--- config.mk ---
export PLATFORM = ihp-sg13g2
export DESIGN_NAME = hazard_ctrl
export DESIGN_NICKNAME = d
export VERILOG_FILES = /design/src/rtl/hazard_ctrl_pkg.sv /design/src/rtl/hazard_cmp.sv /design/src/rtl/hazard_ctrl.sv
export SDC_FILE = /design/constraint.sdc
export NUM_CORES = 1
export LEC_CHECK = 0
export BUFFER_PORTS_ARGS = -buffer_cell sg13g2_buf_1
export CAP_MARGIN = 20
export CORE_AREA = 24 24 112 115
export CTS_CLUSTER_SIZE = 8
export DETAILED_ROUTE_END_ITERATION = 6
export DIE_AREA = 0 0 136 139
export GPL_ROUTABILITY_DRIVEN = 0
export SETUP_SLACK_MARGIN = 0.2
export SLEW_MARGIN = 30
export SYNTH_ARGS = -nofsm -noshare
export SYNTH_HDL_FRONTEND = slang
export SYNTH_SLANG_ARGS = --single-unit
--- constraint.sdc ---
create_clock -name clk -period 1.8 [get_ports clk]
set_clock_uncertainty 0.2 [all_clocks]
set_input_delay 0.27 -clock clk [delete_from_list [all_inputs] [get_ports clk]]
set_output_delay 0.27 -clock clk [all_outputs]
set_load 0.02 [all_outputs]
--- src/rtl/hazard_ctrl_pkg.sv ---
// -----------------------------------------------------------------------------
// hazard_ctrl_pkg
// Shared definitions for the pipeline hazard controller:
//   state_e      controller state encoding (RUN / DRAIN / HALTED)
//   pipe_ctrl_t  bundle of pipeline-register enables and NOP-insert controls
//   NOP_INSTR    instruction word loaded into IF/ID or ID/EX on flush/bubble
// -----------------------------------------------------------------------------
package hazard_ctrl_pkg;

    typedef enum logic [1:0] {
        ST_RUN    = 2'b00,
        ST_DRAIN  = 2'b01,
        ST_HALTED = 2'b10
    } state_e;

    // Encoding of the NOP that the pipeline registers load on flush/bubble.
    localparam logic [15:0] NOP_INSTR = 16'h0000;

    typedef struct packed {
        logic pc_we;
        logic ifid_we;
        logic ifid_flush;
        logic idex_we;
        logic idex_bubble;
        logic exmem_we;
        logic memwb_we;
    } pipe_ctrl_t;

endpackage : hazard_ctrl_pkg

--- src/rtl/hazard_cmp.sv ---
// -----------------------------------------------------------------------------
// hazard_cmp
// Purely combinational RAW hazard detection for the instruction in ID.
// Build option: HAZARD_FWD_EN
//   defined   - EX/MEM->EX forwarding exists; only a load in EX whose
//               destination matches a used ID source raises raw (load-use).
//   undefined - any EX or MEM destination match with write enable raises raw.
// Ports:
//   id_r1_num/id_r2_num    in  ID source register numbers
//   id_r1_used/id_r2_used  in  ID instruction reads the source
//   ex_reg_write_num/en    in  EX destination and write enable
//   ex_mem_read            in  EX instruction is a load
//   mem_reg_write_num/en   in  MEM destination and write enable
//   raw                    out read-after-write hazard present
// -----------------------------------------------------------------------------
module hazard_cmp (
    input  logic [2:0] id_r1_num,
    input  logic [2:0] id_r2_num,
    input  logic       id_r1_used,
    input  logic       id_r2_used,
    input  logic [2:0] ex_reg_write_num,
    input  logic       ex_reg_write_en,
    input  logic       ex_mem_read,
    input  logic [2:0] mem_reg_write_num,
    input  logic       mem_reg_write_en,
    output logic       raw
);

    logic ex_hit;

    assign ex_hit = ex_reg_write_en &
                    ((id_r1_used & (ex_reg_write_num == id_r1_num)) |
                     (id_r2_used & (ex_reg_write_num == id_r2_num)));

`ifdef HAZARD_FWD_EN
    // MEM results are forwarded, so the MEM destination never causes a stall.
    logic [3:0] unused_mem_dest;
    assign unused_mem_dest = {mem_reg_write_en, mem_reg_write_num};

    assign raw = ex_hit & ex_mem_read;
`else
    // Without forwarding every pending write stalls; the load flag is irrelevant.
    logic unused_ex_mem_read;
    logic mem_hit;
    assign unused_ex_mem_read = ex_mem_read;

    assign mem_hit = mem_reg_write_en &
                     ((id_r1_used & (mem_reg_write_num == id_r1_num)) |
                      (id_r2_used & (mem_reg_write_num == id_r2_num)));

    assign raw = ex_hit | mem_hit;
`endif

endmodule : hazard_cmp

--- src/rtl/hazard_ctrl.sv ---
// -----------------------------------------------------------------------------
// hazard_ctrl
// Hazard/stall/flush controller for the 5-stage 16-bit pipeline. Produces the
// write enables of PC, IF/ID, ID/EX, EX/MEM, MEM/WB and the NOP-insert controls
// of IF/ID and ID/EX, sequences the halt drain, and keeps a saturating count of
// RUN cycles in which the PC was held (debug).
// Build option: HAZARD_FWD_EN (see hazard_cmp) selects load-use-only stalls.
// Parameters:
//   DRAIN_DEPTH  advancing cycles from HALT entering ID/EX until halted
//   CNT_W        width of stall_cnt
// Ports:
//   clk, rst                       clock, asynchronous active-high reset
//   id_*                           ID-stage sources and HALT flag
//   ex_*, mem_*                    EX/MEM destinations, load flag, branch taken
//   imem_stall, dmem_stall         memory not-ready indications
//   pc_we ... memwb_we             pipeline register controls (combinational)
//   halted                         core halted (registered)
//   stall_cnt                      saturating held-PC cycle count (registered)
// -----------------------------------------------------------------------------
module hazard_ctrl
    import hazard_ctrl_pkg::*;
#(
    parameter int DRAIN_DEPTH = 3,
    parameter int CNT_W       = 16
) (
    input  logic             clk,
    input  logic             rst,
    input  logic [2:0]       id_r1Num,
    input  logic [2:0]       id_r2Num,
    input  logic             id_r1Used,
    input  logic             id_r2Used,
    input  logic             id_halt,
    input  logic [2:0]       ex_regWriteNum,
    input  logic             ex_regWriteEn,
    input  logic             ex_memRead,
    input  logic [2:0]       mem_regWriteNum,
    input  logic             mem_regWriteEn,
    input  logic             ex_brTaken,
    input  logic             imem_stall,
    input  logic             dmem_stall,
    output logic             pc_we,
    output logic             ifid_we,
    output logic             ifid_flush,
    output logic             idex_we,
    output logic             idex_bubble,
    output logic             exmem_we,
    output logic             memwb_we,
    output logic             halted,
    output logic [CNT_W-1:0] stall_cnt
);

    localparam int DRAIN_W = $clog2(DRAIN_DEPTH + 1);

    state_e             state_q,     state_d;
    logic [DRAIN_W-1:0] drain_cnt_q, drain_cnt_d;
    logic [CNT_W-1:0]   stall_cnt_q, stall_cnt_d;
    logic               halted_q,    halted_d;

    logic       raw;
    logic       halt_accept;
    pipe_ctrl_t ctrl;

    hazard_cmp u_hazard_cmp (
        .id_r1_num         (id_r1Num),
        .id_r2_num         (id_r2Num),
        .id_r1_used        (id_r1Used),
        .id_r2_used        (id_r2Used),
        .ex_reg_write_num  (ex_regWriteNum),
        .ex_reg_write_en   (ex_regWriteEn),
        .ex_mem_read       (ex_memRead),
        .mem_reg_write_num (mem_regWriteNum),
        .mem_reg_write_en  (mem_regWriteEn),
        .raw               (raw)
    );

    // Pipeline controls: combinational from state and inputs, taking effect at
    // the next edge.
    always_comb begin
        // NOTE: every field gets a default first so no path leaves it unassigned
        // and no latch is inferred.
        ctrl          = '0;
        ctrl.exmem_we = ~dmem_stall;
        ctrl.memwb_we = ~dmem_stall;

        unique case (state_q)
            ST_RUN: begin
                if (dmem_stall) begin
                    ctrl = '0;                          // full freeze
                end else if (ex_brTaken) begin
                    ctrl.pc_we       = 1'b1;
                    ctrl.ifid_we     = 1'b1;
                    ctrl.ifid_flush  = 1'b1;
                    ctrl.idex_we     = 1'b1;
                    ctrl.idex_bubble = 1'b1;
                end else if (raw) begin
                    // Hold PC and IF/ID so the ID instruction repeats.
                    ctrl.idex_we     = 1'b1;
                    ctrl.idex_bubble = 1'b1;
                end else if (imem_stall) begin
                    ctrl.ifid_we     = 1'b1;
                    ctrl.ifid_flush  = 1'b1;
                    ctrl.idex_we     = 1'b1;
                end else begin
                    ctrl.pc_we   = 1'b1;
                    ctrl.ifid_we = 1'b1;
                    ctrl.idex_we = 1'b1;
                end
            end
            ST_DRAIN: begin
                ctrl.idex_we     = 1'b1;
                ctrl.idex_bubble = 1'b1;
            end
            default: begin
                ctrl = '0;                              // HALTED: everything frozen
            end
        endcase
    end

    // A HALT is accepted only when it actually moves into ID/EX as itself.
    assign halt_accept = (state_q == ST_RUN) & id_halt & ctrl.idex_we & ~ctrl.idex_bubble;

    always_comb begin
        state_d     = state_q;
        drain_cnt_d = drain_cnt_q;
        stall_cnt_d = stall_cnt_q;

        unique case (state_q)
            ST_RUN: begin
                // Freeze cycles are not counted; only cycles where the front end
                // is held while the back end advances.
                if (!ctrl.pc_we && !dmem_stall && (stall_cnt_q != '1)) begin
                    stall_cnt_d = stall_cnt_q + CNT_W'(1);
                end
                if (halt_accept) begin
                    state_d     = ST_DRAIN;
                    drain_cnt_d = DRAIN_W'(DRAIN_DEPTH);
                end
            end
            ST_DRAIN: begin
                if (!dmem_stall) begin
                    drain_cnt_d = drain_cnt_q - DRAIN_W'(1);
                    if (drain_cnt_q == DRAIN_W'(1)) begin
                        state_d = ST_HALTED;
                    end
                end
            end
            default: begin
                state_d = ST_HALTED;
            end
        endcase

        halted_d = (state_d == ST_HALTED);
    end

    // NOTE: sequential state uses non-blocking assignments so every flop
    // samples the pre-edge values of the others.
    always_ff @(posedge clk or posedge rst) begin
        if (rst) begin
            state_q     <= ST_RUN;
            drain_cnt_q <= '0;
            stall_cnt_q <= '0;
            halted_q    <= 1'b0;
        end else begin
            state_q     <= state_d;
            drain_cnt_q <= drain_cnt_d;
            stall_cnt_q <= stall_cnt_d;
            halted_q    <= halted_d;
        end
    end

    assign pc_we       = ctrl.pc_we;
    assign ifid_we     = ctrl.ifid_we;
    assign ifid_flush  = ctrl.ifid_flush;
    assign idex_we     = ctrl.idex_we;
    assign idex_bubble = ctrl.idex_bubble;
    assign exmem_we    = ctrl.exmem_we;
    assign memwb_we    = ctrl.memwb_we;
    assign halted      = halted_q;
    assign stall_cnt   = stall_cnt_q;

endmodule : hazard_ctrl
# Word-level counts from Yosys, hierarchy flattened
# Cells that the tools add are included.
# Widths: inputs -> output; s select.
# totals
reg_bits	21
out_inout_bits	24
inputBits	23
wordCells	55
# op_classes
eq_ne	10
muxes	17
n_bitwise	14
reduce_logical	8
n_addsub	2
# ops
operator	count
$add 16x1->16 const B	1
$ne 16x16->1 const B	1
$pmux 2 s2	4
$eq 3x3->1	4
$mux 2	6
$mux 5	2
$and 1x1->1	9
$mux 3	2
$eq 2x1->1 const B	2
$ne 2x2->1 const B	2
$mux 1	3
$or 1x1->1	3
$reduce_and 3->1	1
$eq 2x2->1 const B	1
$logic_and 1x1->1	2
$logic_not 1->1	2
$logic_not 2->1	1
$not 1->1	2
$reduce_and 2->1	1
$reduce_bool 2->1	1
$sub 2x1->2 const B	1

# Longest topological paths before layout
# Gate-level depths: netlist of run 1.
# depth
ltp_word	14
mapped_depth	8
mapped_depth_nobuf	6

# Cells and area by module
# A second synthesis of run 1 with hierarchy kept.
# hier_totals
hier_cells	139
hier_area_um2	2168.1
# by_module_without_submodules
module	cells_each	seq_area_each_um2	area_each_um2	n_inst
hazard_ctrl	119	979.8	1915.9	1
hazard_cmp	20	0.0	252.2	1

# Worst setup path before layout of run 1
# Ideal clock, no wire load.
# synth_timing
kind	input -> output
from	input mem_regWriteNum[2]
to	output pc_we
slack_ns	0.290
cell_stages	8
path_buffers	2
t_required_ns	1.330
arrival_time_ns	1.040
path_cell_list	xnor2_1 nand4_1 nand2_1 a221oi_1 buf_4 buf_4 nor2_1 nor2_1
# synth_via
elab_chain_cells	9
word_cells_on_any_way	11
classes_between	2 x eq/ne; 4 x mux; 5 x bitwise
# synth_lines
item	line_no	rtl
from (decl)	hazard_ctrl.sv:36	input logic [2:0] mem_regWriteNum,
$eq 3x3->1 (on tied branches)	hazard_cmp.sv:48, hazard_cmp.sv:49	
$and 1x1->1 (on tied branches)	hazard_cmp.sv:48, hazard_cmp.sv:49	
$or 1x1->1 *	hazard_cmp.sv:48	((id_r1_used & (mem_reg_write_num == id_r1_num)) |
$and 1x1->1 *	hazard_cmp.sv:47	assign mem_hit = mem_reg_write_en &
$or 1x1->1 *	hazard_cmp.sv:51	assign raw = ex_hit | mem_hit;
$mux 3 *	hazard_ctrl.sv:95	end else if (raw) begin
$mux 5 *	hazard_ctrl.sv:89	end else if (ex_brTaken) begin
$mux 5 *	hazard_ctrl.sv:87	if (dmem_stall) begin
$mux 3 *	hazard_ctrl.sv:85	unique case (state_q)
to (decl)	hazard_ctrl.sv:41	output logic pc_we,
# Every way passes the cells marked *; elsewhere a longest branch is shown, timed or not.

# Worst setup path in the final report of run 1
# layout_timing
from	input ex_regWriteNum[2]
to	output pc_we
# layout_via
elab_chain_cells	9
word_cells_on_any_way	11
classes_between	2 x eq/ne; 4 x mux; 5 x bitwise
# layout_lines
item	line_no	rtl
from (decl)	hazard_ctrl.sv:33	input logic [2:0] ex_regWriteNum,
$eq 3x3->1 (on tied branches)	hazard_cmp.sv:32, hazard_cmp.sv:33	
$and 1x1->1 (on tied branches)	hazard_cmp.sv:32, hazard_cmp.sv:33	
$or 1x1->1 *	hazard_cmp.sv:32	((id_r1_used & (ex_reg_write_num == id_r1_num)) |
$and 1x1->1 *	hazard_cmp.sv:31	assign ex_hit = ex_reg_write_en &
$or 1x1->1 *	hazard_cmp.sv:51	
$mux 3 *	hazard_ctrl.sv:95	
$mux 5 *	hazard_ctrl.sv:89	
$mux 5 *	hazard_ctrl.sv:87	
$mux 3 *	hazard_ctrl.sv:85	
# Marked as above.

==> results of run 1 <==
==> area by class of cell <==
type                    count  area, um^2  share of cell area
inverters                   7        38.1              0.0135
repair buffers             51         604               0.214
multi-input cells         101        1130               0.401
flip-flops and latches     20         980               0.346
clock buffers               5        72.6              0.0257
==> registers in the layout, indices dropped and copies added, names as in the netlist <==
register / count
stall_cnt: 16
halted: 1
drain_cnt_q: 2
state_q: 1
==> final timing paths <==
kind,startpoint,end,slack (ns),cells after the start
setup / recovery,ex_regWriteNum[2],pc_we,0.25,8
hold / removal,id_halt,state_q[0]$_DFF_PP0_,0.09,3
setup reg to reg,stall_cnt[0]$_DFFE_PP0P_,stall_cnt[8]$_DFFE_PP0P_,0.30,5
hold reg to reg,stall_cnt[8]$_DFFE_PP0P_,stall_cnt[8]$_DFFE_PP0P_,0.09,1
max in group asynchronous,rst,stall_cnt[14]$_DFFE_PP0P_,0.85,3
min in group asynchronous,rst,drain_cnt_q[0]$_DFFE_PP0P_,0.25,2
==> report_power, final <==
group / switching, mW / internal (mW)
combinational: 0.163 / 0.128
clock: 0.0938 / 0.102
sequential: 0.0516 / 0.692
total: 0.308 / 0.922
==> layer usage <==
| layer | routed length [um] | vias to the layer above |
|---|---|---|
| Metal1 | - | 583 |
| Metal2 | 2640 | 495 |
| Metal3 | 2050 | 6 |
| Metal4 | 27 | 0 |
| Metal5 | 0 | - |
==> repair_timing <==
item,in CTS,in global routing
setup buffers,0,1
resized for setup,0,23
setup endpoints to repair,0,5
hold buffers,0,0
==> worst max-delay path, cell delays in order <==
cell	delay, ns
buf_1	0.08
xnor2_1	0.10
nand4_1	0.07
nand2_2	0.07
a221oi_1	0.23
nor2_1	0.09
nor2_1	0.07
buf_2	0.11
==> logic make-up (layout without fill, tap and decap cells) <==
kind of cell,Yosys count,in the layout,synth area share
multiplexers,4,4,0.0332
flip-flops,20,20,0.449
AND/OR/NAND/NOR,63,63,0.278
XOR/XNOR,23,23,0.153
AO/OA/AOI/OAI,11,11,0.0531
buffers and inverters,10,63,0.0341
==> cell usage in the layout, fill, tap and decap left out, types with 2 or more instances in the layout <==
cell type,instances
a21o_1,2
a21oi_1,3
a22oi_1,2
and2_1,2
buf_1,38
buf_16,3
buf_2,3
buf_4,5
buf_8,7
dfrbpq_1,20
inv_1,7
mux2_1,4
nand2_1,6
nand2_2,3
nand2b_1,2
nand3_1,6
nand3b_1,3
nand4_1,8
nor2_1,11
nor2_2,2
nor3_1,9
nor4_1,5
o21ai_1,3
xnor2_1,15
xor2_1,8
==> metrics by stage <==
step                setup slack, ns  cell area, um^2
floorplan                     0.290             2180
global placement              0.142             2530
detailed placement            0.105             2530
CTS                           0.207             2600
global route                  0.145             2830
finish                        0.248             2830
==> reports/qor.yml, run 1 <==
placedCellCount: 178
io_pins: 47
final.setup.tns_ns: 0
arrival_ns: 1.08
hold_path_class: "in2reg"
grt_pass1_wl_mm: 6.96
drv_slew: 0
nNetsFinal: 209
synth_seq_cells: 20
status: "complete, no violations"
die_y_um: 139
netlist_instances: 131
cts_tree: "done"
grt_pass1_vias: 1155
synth_flop_cell: "dfrbpq_1"
core_area_um2: 7640
grt.busiest_layer: "Metal2"
max-cap-violations: 0
synth_area_leader_cell: "dfrbpq_1"
yosys-top-cells-area: "dfrbpq_1 (45%), xnor2_1 (10%), xor2_1 (5.3%)"
root_buffer: "buf_4"
grt_use_metal4: 0
hpwl_mm: 3.88
cp-end-kind: "output port"
area_delta_synth_final_pct: 29.5
syn-mean-instance-area_um2: 16.7
crit_type: "in2out"
power.leakage_nw: 315
finalPower_mw: 1.23
diodes: 0
viasPerCell: 5.89
fin_util: 0.370
synth.most_common_cell: "dfrbpq_1"
p_per_area_nw_per_um2: 435
drtAntennaViolNets: 0
cts_max_level: 2
grt_antenna_before_repair: 0
finalNonFillerCells: 184
hold_viol: 0
finalSetupViolCount: 0
use_metal3: 0.0560
wl_per_cell_um: 25.7
crit_path_start_kind: "input port"
portBuffers: 45
clk_path_buf_depth: 2
clk_pin_slew_ns: 0.04
synthTopCellsByCount: "dfrbpq_1 (20), xnor2_1 (15), nor2_1 (11)"
ir_worst_vdd_uv: 2110
fin_crit_ns: 1.55
fmax_ghz: 0.644
grt_max_degree: 9
synth_nets: 154
nFillCells: 501
wirelength_mm: 4.73
layout-drive-gt1-share: 0.136
grt_usage: 0.0337
synthesis.area_um2: 2180
holdWs_ns: 0.0889
route.vias.total: 1084
rows: 23
min_period_over_period: 0.862
drc: 0
insertion_delay_ns: 0.19
initial_utilization: 0.286
cts.sinks: 20
n_tap_cell: 0
die_x_um: 136
ys_warn_count: 1
slew_headroom: 0.890
grtUsagemetal2: 0.0809
ys_seq_area_frac: 0.449
cts_buffers: 5
dieArea_um2: 18900
netlist.area_leader.share: 0.449
firstDrtPassIters: 3
drt_iter0_drc: 72
drv_fanout: 0
tightest_slew_ns: 0.275
cp.required_ns: 1.33
synth.distinct_cells: 29
grt_setup_unrepaired: "true"
grt-ovfl-total: 0
cp_max_fo: 2
Power figures use the tool's default switching activity.
==> inputs of run 2 (changes only) <==
CORE_AREA = 30 30 97 100   (was 24 24 112 115)
DIE_AREA = 0 0 127 130   (was 0 0 136 139)
PLACE_DENSITY = 0.79   (was not set)
==> run 2 against run 1 <==
Compared with the run above:
- critical endpoint is now ifid_flush
- final cell count grew 0.54%
- sequential power hardly changed
- sequential share of layout area increased by 2.9 points
- clock power is 29% lower
- flip-flop and latch count is the same
- total power shrank 4.5%
- first-iteration DRC count grew 17%
- design area shrank 7.6%
- worst setup slack worse by 0.0075 ns
- via count increased by 3.0%
- count of clock-buffer cells in the layout stayed put
==> reports/qor.yml, run 2 (synthesized netlist as in run 1, its figures left out) <==
status: "complete, no violations"
nNetsFinal: 210
fmax_ghz: 0.641
grt_max_degree: 9
drv_fanout: 0
wirelength_mm: 5.02
grt_pass1_wl_mm: 7.35
holdPathStages: 1
pwr-share-comb: 0.247
layout-drive-gt1-share: 0.114
slew_headroom: 0.880
p_per_area_nw_per_um2: 450
cts.sinks: 20
drc: 0
dp_worst_setup_slack_ns: 0.0817
rr_worst_depth: 5
nFillCells: 252
cts_buffers: 5
clk_path_buf_depth: 2
largest_reg_flops: 16
root_buffer: "buf_2"
place_area_um2: 2520
dieArea_um2: 16500
cp_max_fo: 4
crit_start: "id_r2Num[0]"
design_area_um2: 2610
min_period_over_period: 0.866
final.setup.tns_ns: 0
diodes: 0
rows: 18
drv_slew: 0
n_tap_cell: 0
finalNonFillerCells: 185
initial_utilization: 0.481
seq_power_share: 0.634
portBuffers: 45
drt_iter0_drc: 84
seqCellArea_um2: 980
crit_type: "in2out"
die_y_um: 130
pwr-share-clk: 0.119
crit_path_start_kind: "input port"
ctsHoldBuffers: 0
hold_viol: 0
drtAntennaViolNets: 0
io_pins: 47
swShare: 0.268
power.leakage_nw: 132
grt-ovfl-total: 0
wl_metal2_mm: 2.67
insertion_delay_ns: 0.19
die_x_um: 127
firstDrtPassIters: 4
grt_usage: 0.0410
wl_metal4_um: 241
cp.required_ns: 1.33
grt_antenna_before_repair: 0
ir_worst_vdd_uv: 4570
grt_pass1_vias: 1068
hold_path_class: "reg2reg"
core_area_um2: 4540
route.vias.total: 1117
wl_metal3_mm: 2.10
placedCellCount: 179
area_delta_synth_final_pct: 19.6
cp-end-kind: "output port"
cts_tree: "done"
holdWs_ns: 0.0941
tightest_slew_ns: 0.301
fin_crit_ns: 1.56
finalSetupViolCount: 0
viasPerCell: 6.04
hold_start: "stall_cnt[8]$_DFFE_PP0P_"
worst_slack_ns: 0.241
power.net_switching_mw: 0.315
power.internal_mw: 0.860
max-cap-violations: 0
cts_max_level: 2
grt_setup_unrepaired: "true"
arrival_ns: 1.09
r2r_start: "stall_cnt[0]$_DFFE_PP0P_"
mostFrequentLayoutCells: "buf_1 (43), dfrbpq_1 (20), xnor2_1 (15)"
multi_input_area_um2: 1140
hpwl_mm: 4.29
wl_per_cell_um: 27.1
clk_pin_slew_ns: 0.05
final_common_cell: "buf_1"
-- run 2: cell types whose count changed in the layout (fill, tap and decap cells not counted), sizes merged --
cell | previous run | this run
buf | 56 | 57
-- run 2: final timing paths --
path	end	slack (ns)
max	ifid_flush	0.24
min	stall_cnt[8]$_DFFE_PP0P_	0.09
max reg2reg	stall_cnt[10]$_DFFE_PP0P_	0.28
min reg2reg	stall_cnt[8]$_DFFE_PP0P_	0.09
max in group asynchronous	stall_cnt[7]$_DFFE_PP0P_	0.89
min in group asynchronous	stall_cnt[12]$_DFFE_PP0P_	0.20
-- run 2: timing repair --
| item | 4_1_cts | 5_1_grt |
|---|---|---|
| gates resized for setup | 0 | 9 |
| gates cloned | 0 | 0 |
| pin swaps | 1 | 7 |
| endpoints found under the setup margin | 1 | 5 |
| setup buffers | 0 | 1 |
-- run 2: layout make-up --
type,count,area share
Timing Repair Buffer,52,0.156
Multi-Input combinational cell,101,0.437
Inverter,7,0.0146
Clock buffer,5,0.0174
Sequential cell,20,0.375
-- run 2: stage by stage --
| stage | total power [mW] | utilization |
|---|---|---|
| floorplan | 0.916 | - |
| global placement | 1.02 | 0.556 |
| detailed placement | 1.03 | 0.556 |
| CTS | 1.17 | 0.566 |
| global route | 1.23 | 0.576 |
| finish | 1.17 | 0.576 |
-- run 2: power by group through the flow --
| stage | sequential [mW] | combinational (mW) | clock [mW] |
|---|---|---|---|
| after global placement | 0.750 | 0.267 | 0 |
| final | 0.744 | 0.290 | 0.140 |
| after global routing | 0.751 | 0.314 | 0.160 |
| after detailed placement | 0.755 | 0.276 | 0 |
| after floorplan | 0.767 | 0.149 | 0 |
| after CTS | 0.745 | 0.277 | 0.146 |
-- run 2: critical path, stage by stage --
cell and delay, ns:
buf_1 0.08, xnor2_1 0.11, nand4_1 0.06, nand2_1 0.08, a22oi_1 0.17, a21oi_1 0.11
nor2_1 0.08, buf_2 0.13
-- run 2: layer usage --
layer	up-vias	track usage	share of wire
Metal1	584	-	-
Metal3	35	0.0611	0.42
Metal2	498	0.107	0.53
Metal5	-	0	0
Metal4	0	0.000811	0.048
==> inputs of run 3 (changes only) <==
--- a/config.mk
+++ b/config.mk
@@ -8,10 +8,10 @@
 export BUFFER_PORTS_ARGS = -buffer_cell sg13g2_buf_1
 export CAP_MARGIN = 20
-export CORE_AREA = 30 30 97 100
+export CORE_AREA = 30 30 95 98
 export CTS_CLUSTER_SIZE = 8
 export DETAILED_ROUTE_END_ITERATION = 6
-export DIE_AREA = 0 0 127 130
+export DIE_AREA = 0 0 125 128
 export GPL_ROUTABILITY_DRIVEN = 0
-export PLACE_DENSITY = 0.79
+export PLACE_DENSITY = 0.83
 export SETUP_SLACK_MARGIN = 0.2
 export SLEW_MARGIN = 30
==> constraint.sdc (replaced) <==
create_clock -name clk -period 1.91 [get_ports clk]
set_clock_uncertainty 0.2 [all_clocks]
set_input_delay 0.2865 -clock clk [delete_from_list [all_inputs] [get_ports clk]]
set_output_delay 0.2865 -clock clk [all_outputs]
set_load 0.05 [all_outputs]
==> run 3 against run 2 <==
Compared with the run above:
- count of clock-buffer cells in the layout did not move
- via count fell by 2.2%
- wire length fell by 2.0%
- die area fell by 3.1%
- first-iteration DRC count fell by 38%
- critical path depth did not move
- register-to-register slack improved by 0.10 ns
- worst setup slack improved by 0.062 ns
- critical path type unchanged
- worst hold slack improved by 0.0026 ns
- sequential power fell by 6.0%
- flip-flop and latch count did not move
- final cell count fell by 0.54%
==> reports/qor.yml, run 3 (synthesized netlist as in run 1, its figures left out) <==
status: "complete, no violations"
portBuffers: 45
grt_usage: 0.0433
clk_pin_slew_ns: 0.06
cp.required_ns: 1.42
layout-drive-gt1-share: 0.0815
wirelength_mm: 4.91
insertion_delay_ns: 0.19
die_y_um: 128
finalPower_mw: 1.19
p_per_area_nw_per_um2: 464
cts_tree: "done"
r2r_end: "stall_cnt[12]$_DFFE_PP0P_"
grt_pass1_vias: 1150
hold_path_class: "reg2reg"
rows: 17
nNetsFinal: 209
firstDrtPassIters: 4
grt_setup_unrepaired: "false"
final.setup.tns_ns: 0
hold_viol: 0
drv_slew: 0
diodes: 0
grt_max_degree: 9
viasPerCell: 5.93
drt_iter0_drc: 52
cts_buffers: 5
nFillCells: 212
io_pins: 47
fmax_ghz: 0.622
dieArea_um2: 16000
cts_max_level: 2
drc: 0
crit_path_start_kind: "input port"
ir_worst_vdd_uv: 3520
finalSetupViolCount: 0
clk_path_buf_depth: 2
cp_max_fo: 4
n_tap_cell: 0
drtAntennaViolNets: 0
rr_worst_depth: 5
place_area_um2: 2520
holdPathStages: 1
drv_fanout: 0
regToRegSetupSlack_ns: 0.38
core_area_um2: 4130
max-cap-violations: 0
hold_start: "stall_cnt[8]$_DFFE_PP0P_"
seqCellArea_um2: 980
root_buffer: "buf_2"
fin_crit_ns: 1.61
route.vias.total: 1092
die_x_um: 125
hold_end: "stall_cnt[8]$_DFFE_PP0P_"
cts.sinks: 20
largest_reg_flops: 16
grt-ovfl-total: 0
multi_input_area_um2: 1130
design_area_um2: 2570
power.leakage_nw: 110
grt_pass1_wl_mm: 7.63
slew_headroom: 0.885
min_period_over_period: 0.841
arrival_ns: 1.12
hpwl_mm: 4.22
mostFrequentLayoutCells: "buf_1 (48), dfrbpq_1 (20), xnor2_1 (15)"
r2r_start: "stall_cnt[0]$_DFFE_PP0P_"
wl_per_cell_um: 26.7
tightest_slew_ns: 0.287
cp-end-kind: "output port"
initial_utilization: 0.529
crit_type: "in2out"
final_common_cell: "buf_1"
area_delta_synth_final_pct: 17.8
grt_antenna_before_repair: 0
run 3: cell types whose count changed in the layout (fill, tap and decap cells not counted):
cell,before,now
buf_2,13,8
buf_8,1,0
nor4_1,4,5
buf_1,43,48
nor4_2,1,0
nor2_1,11,10
nor2_2,2,3
run 3: how the worst max path moves through the flow:
stage / from / end / slack (ns)
after detailed placement: id_r1Num[1] / stall_cnt[2]$_DFFE_PP0P_ / 0.20
after floorplan: halted$_DFF_PP0_ / stall_cnt[13]$_DFFE_PP0P_ / 0.26
after global routing: id_r1Num[1] / idex_bubble / 0.20
after global placement: id_r1Num[2] / stall_cnt[8]$_DFFE_PP0P_ / 0.25
final: id_r1Num[1] / ifid_we / 0.30
after CTS: id_r1Num[1] / idex_bubble / 0.24
run 3: worst max-delay path: stages:
cell	delay (ns)
buf_1	0.08
xnor2_1	0.11
nand4_1	0.14
nand2_1	0.08
a22oi_1	0.13
nor2_1	0.08
nor2_1	0.04
buf_1	0.18
run 3: where the power goes:
| group | internal, mW | switching, mW | total, mW |
|---|---|---|---|
| logic | 0.100 | 0.259 | 0.359 |
| clock network | 0.0521 | 0.0834 | 0.136 |
| registers | 0.649 | 0.0496 | 0.699 |
| total | 0.801 | 0.392 | 1.19 |
run 3: metrics by stage:
stage,hold slack (ns),worst slack (ns),utilization,cells
2_1_floorplan,0.103,0.263,-,131
3_3_place_gp,0.0745,0.252,0.610,179
3_5_place_dp,0.0840,0.204,0.610,179
4_1_cts,0.103,0.236,0.621,184
5_1_grt,0.110,0.204,0.622,184
6_report,0.0966,0.303,0.622,184
run 3: repair_timing:
action,in CTS,in global routing
setup endpoints to repair,0,3
setup buffers,0,0
hold endpoints to repair,0,0
resized for setup,0,3
hold buffers,0,0
run 3: layer usage:
metal | GRT usage | wire length (um)
Metal5 | 0 | 0
Metal4 | 0 | 93
Metal3 | 0.0597 | 1790
Metal2 | 0.122 | 3030
run 3: layout make-up:
cell class              count  area share
inverters                   7      0.0148
flip-flops and latches     20       0.381
repair buffers             51       0.146
clock buffers               5      0.0176
multi-input cells         101       0.441
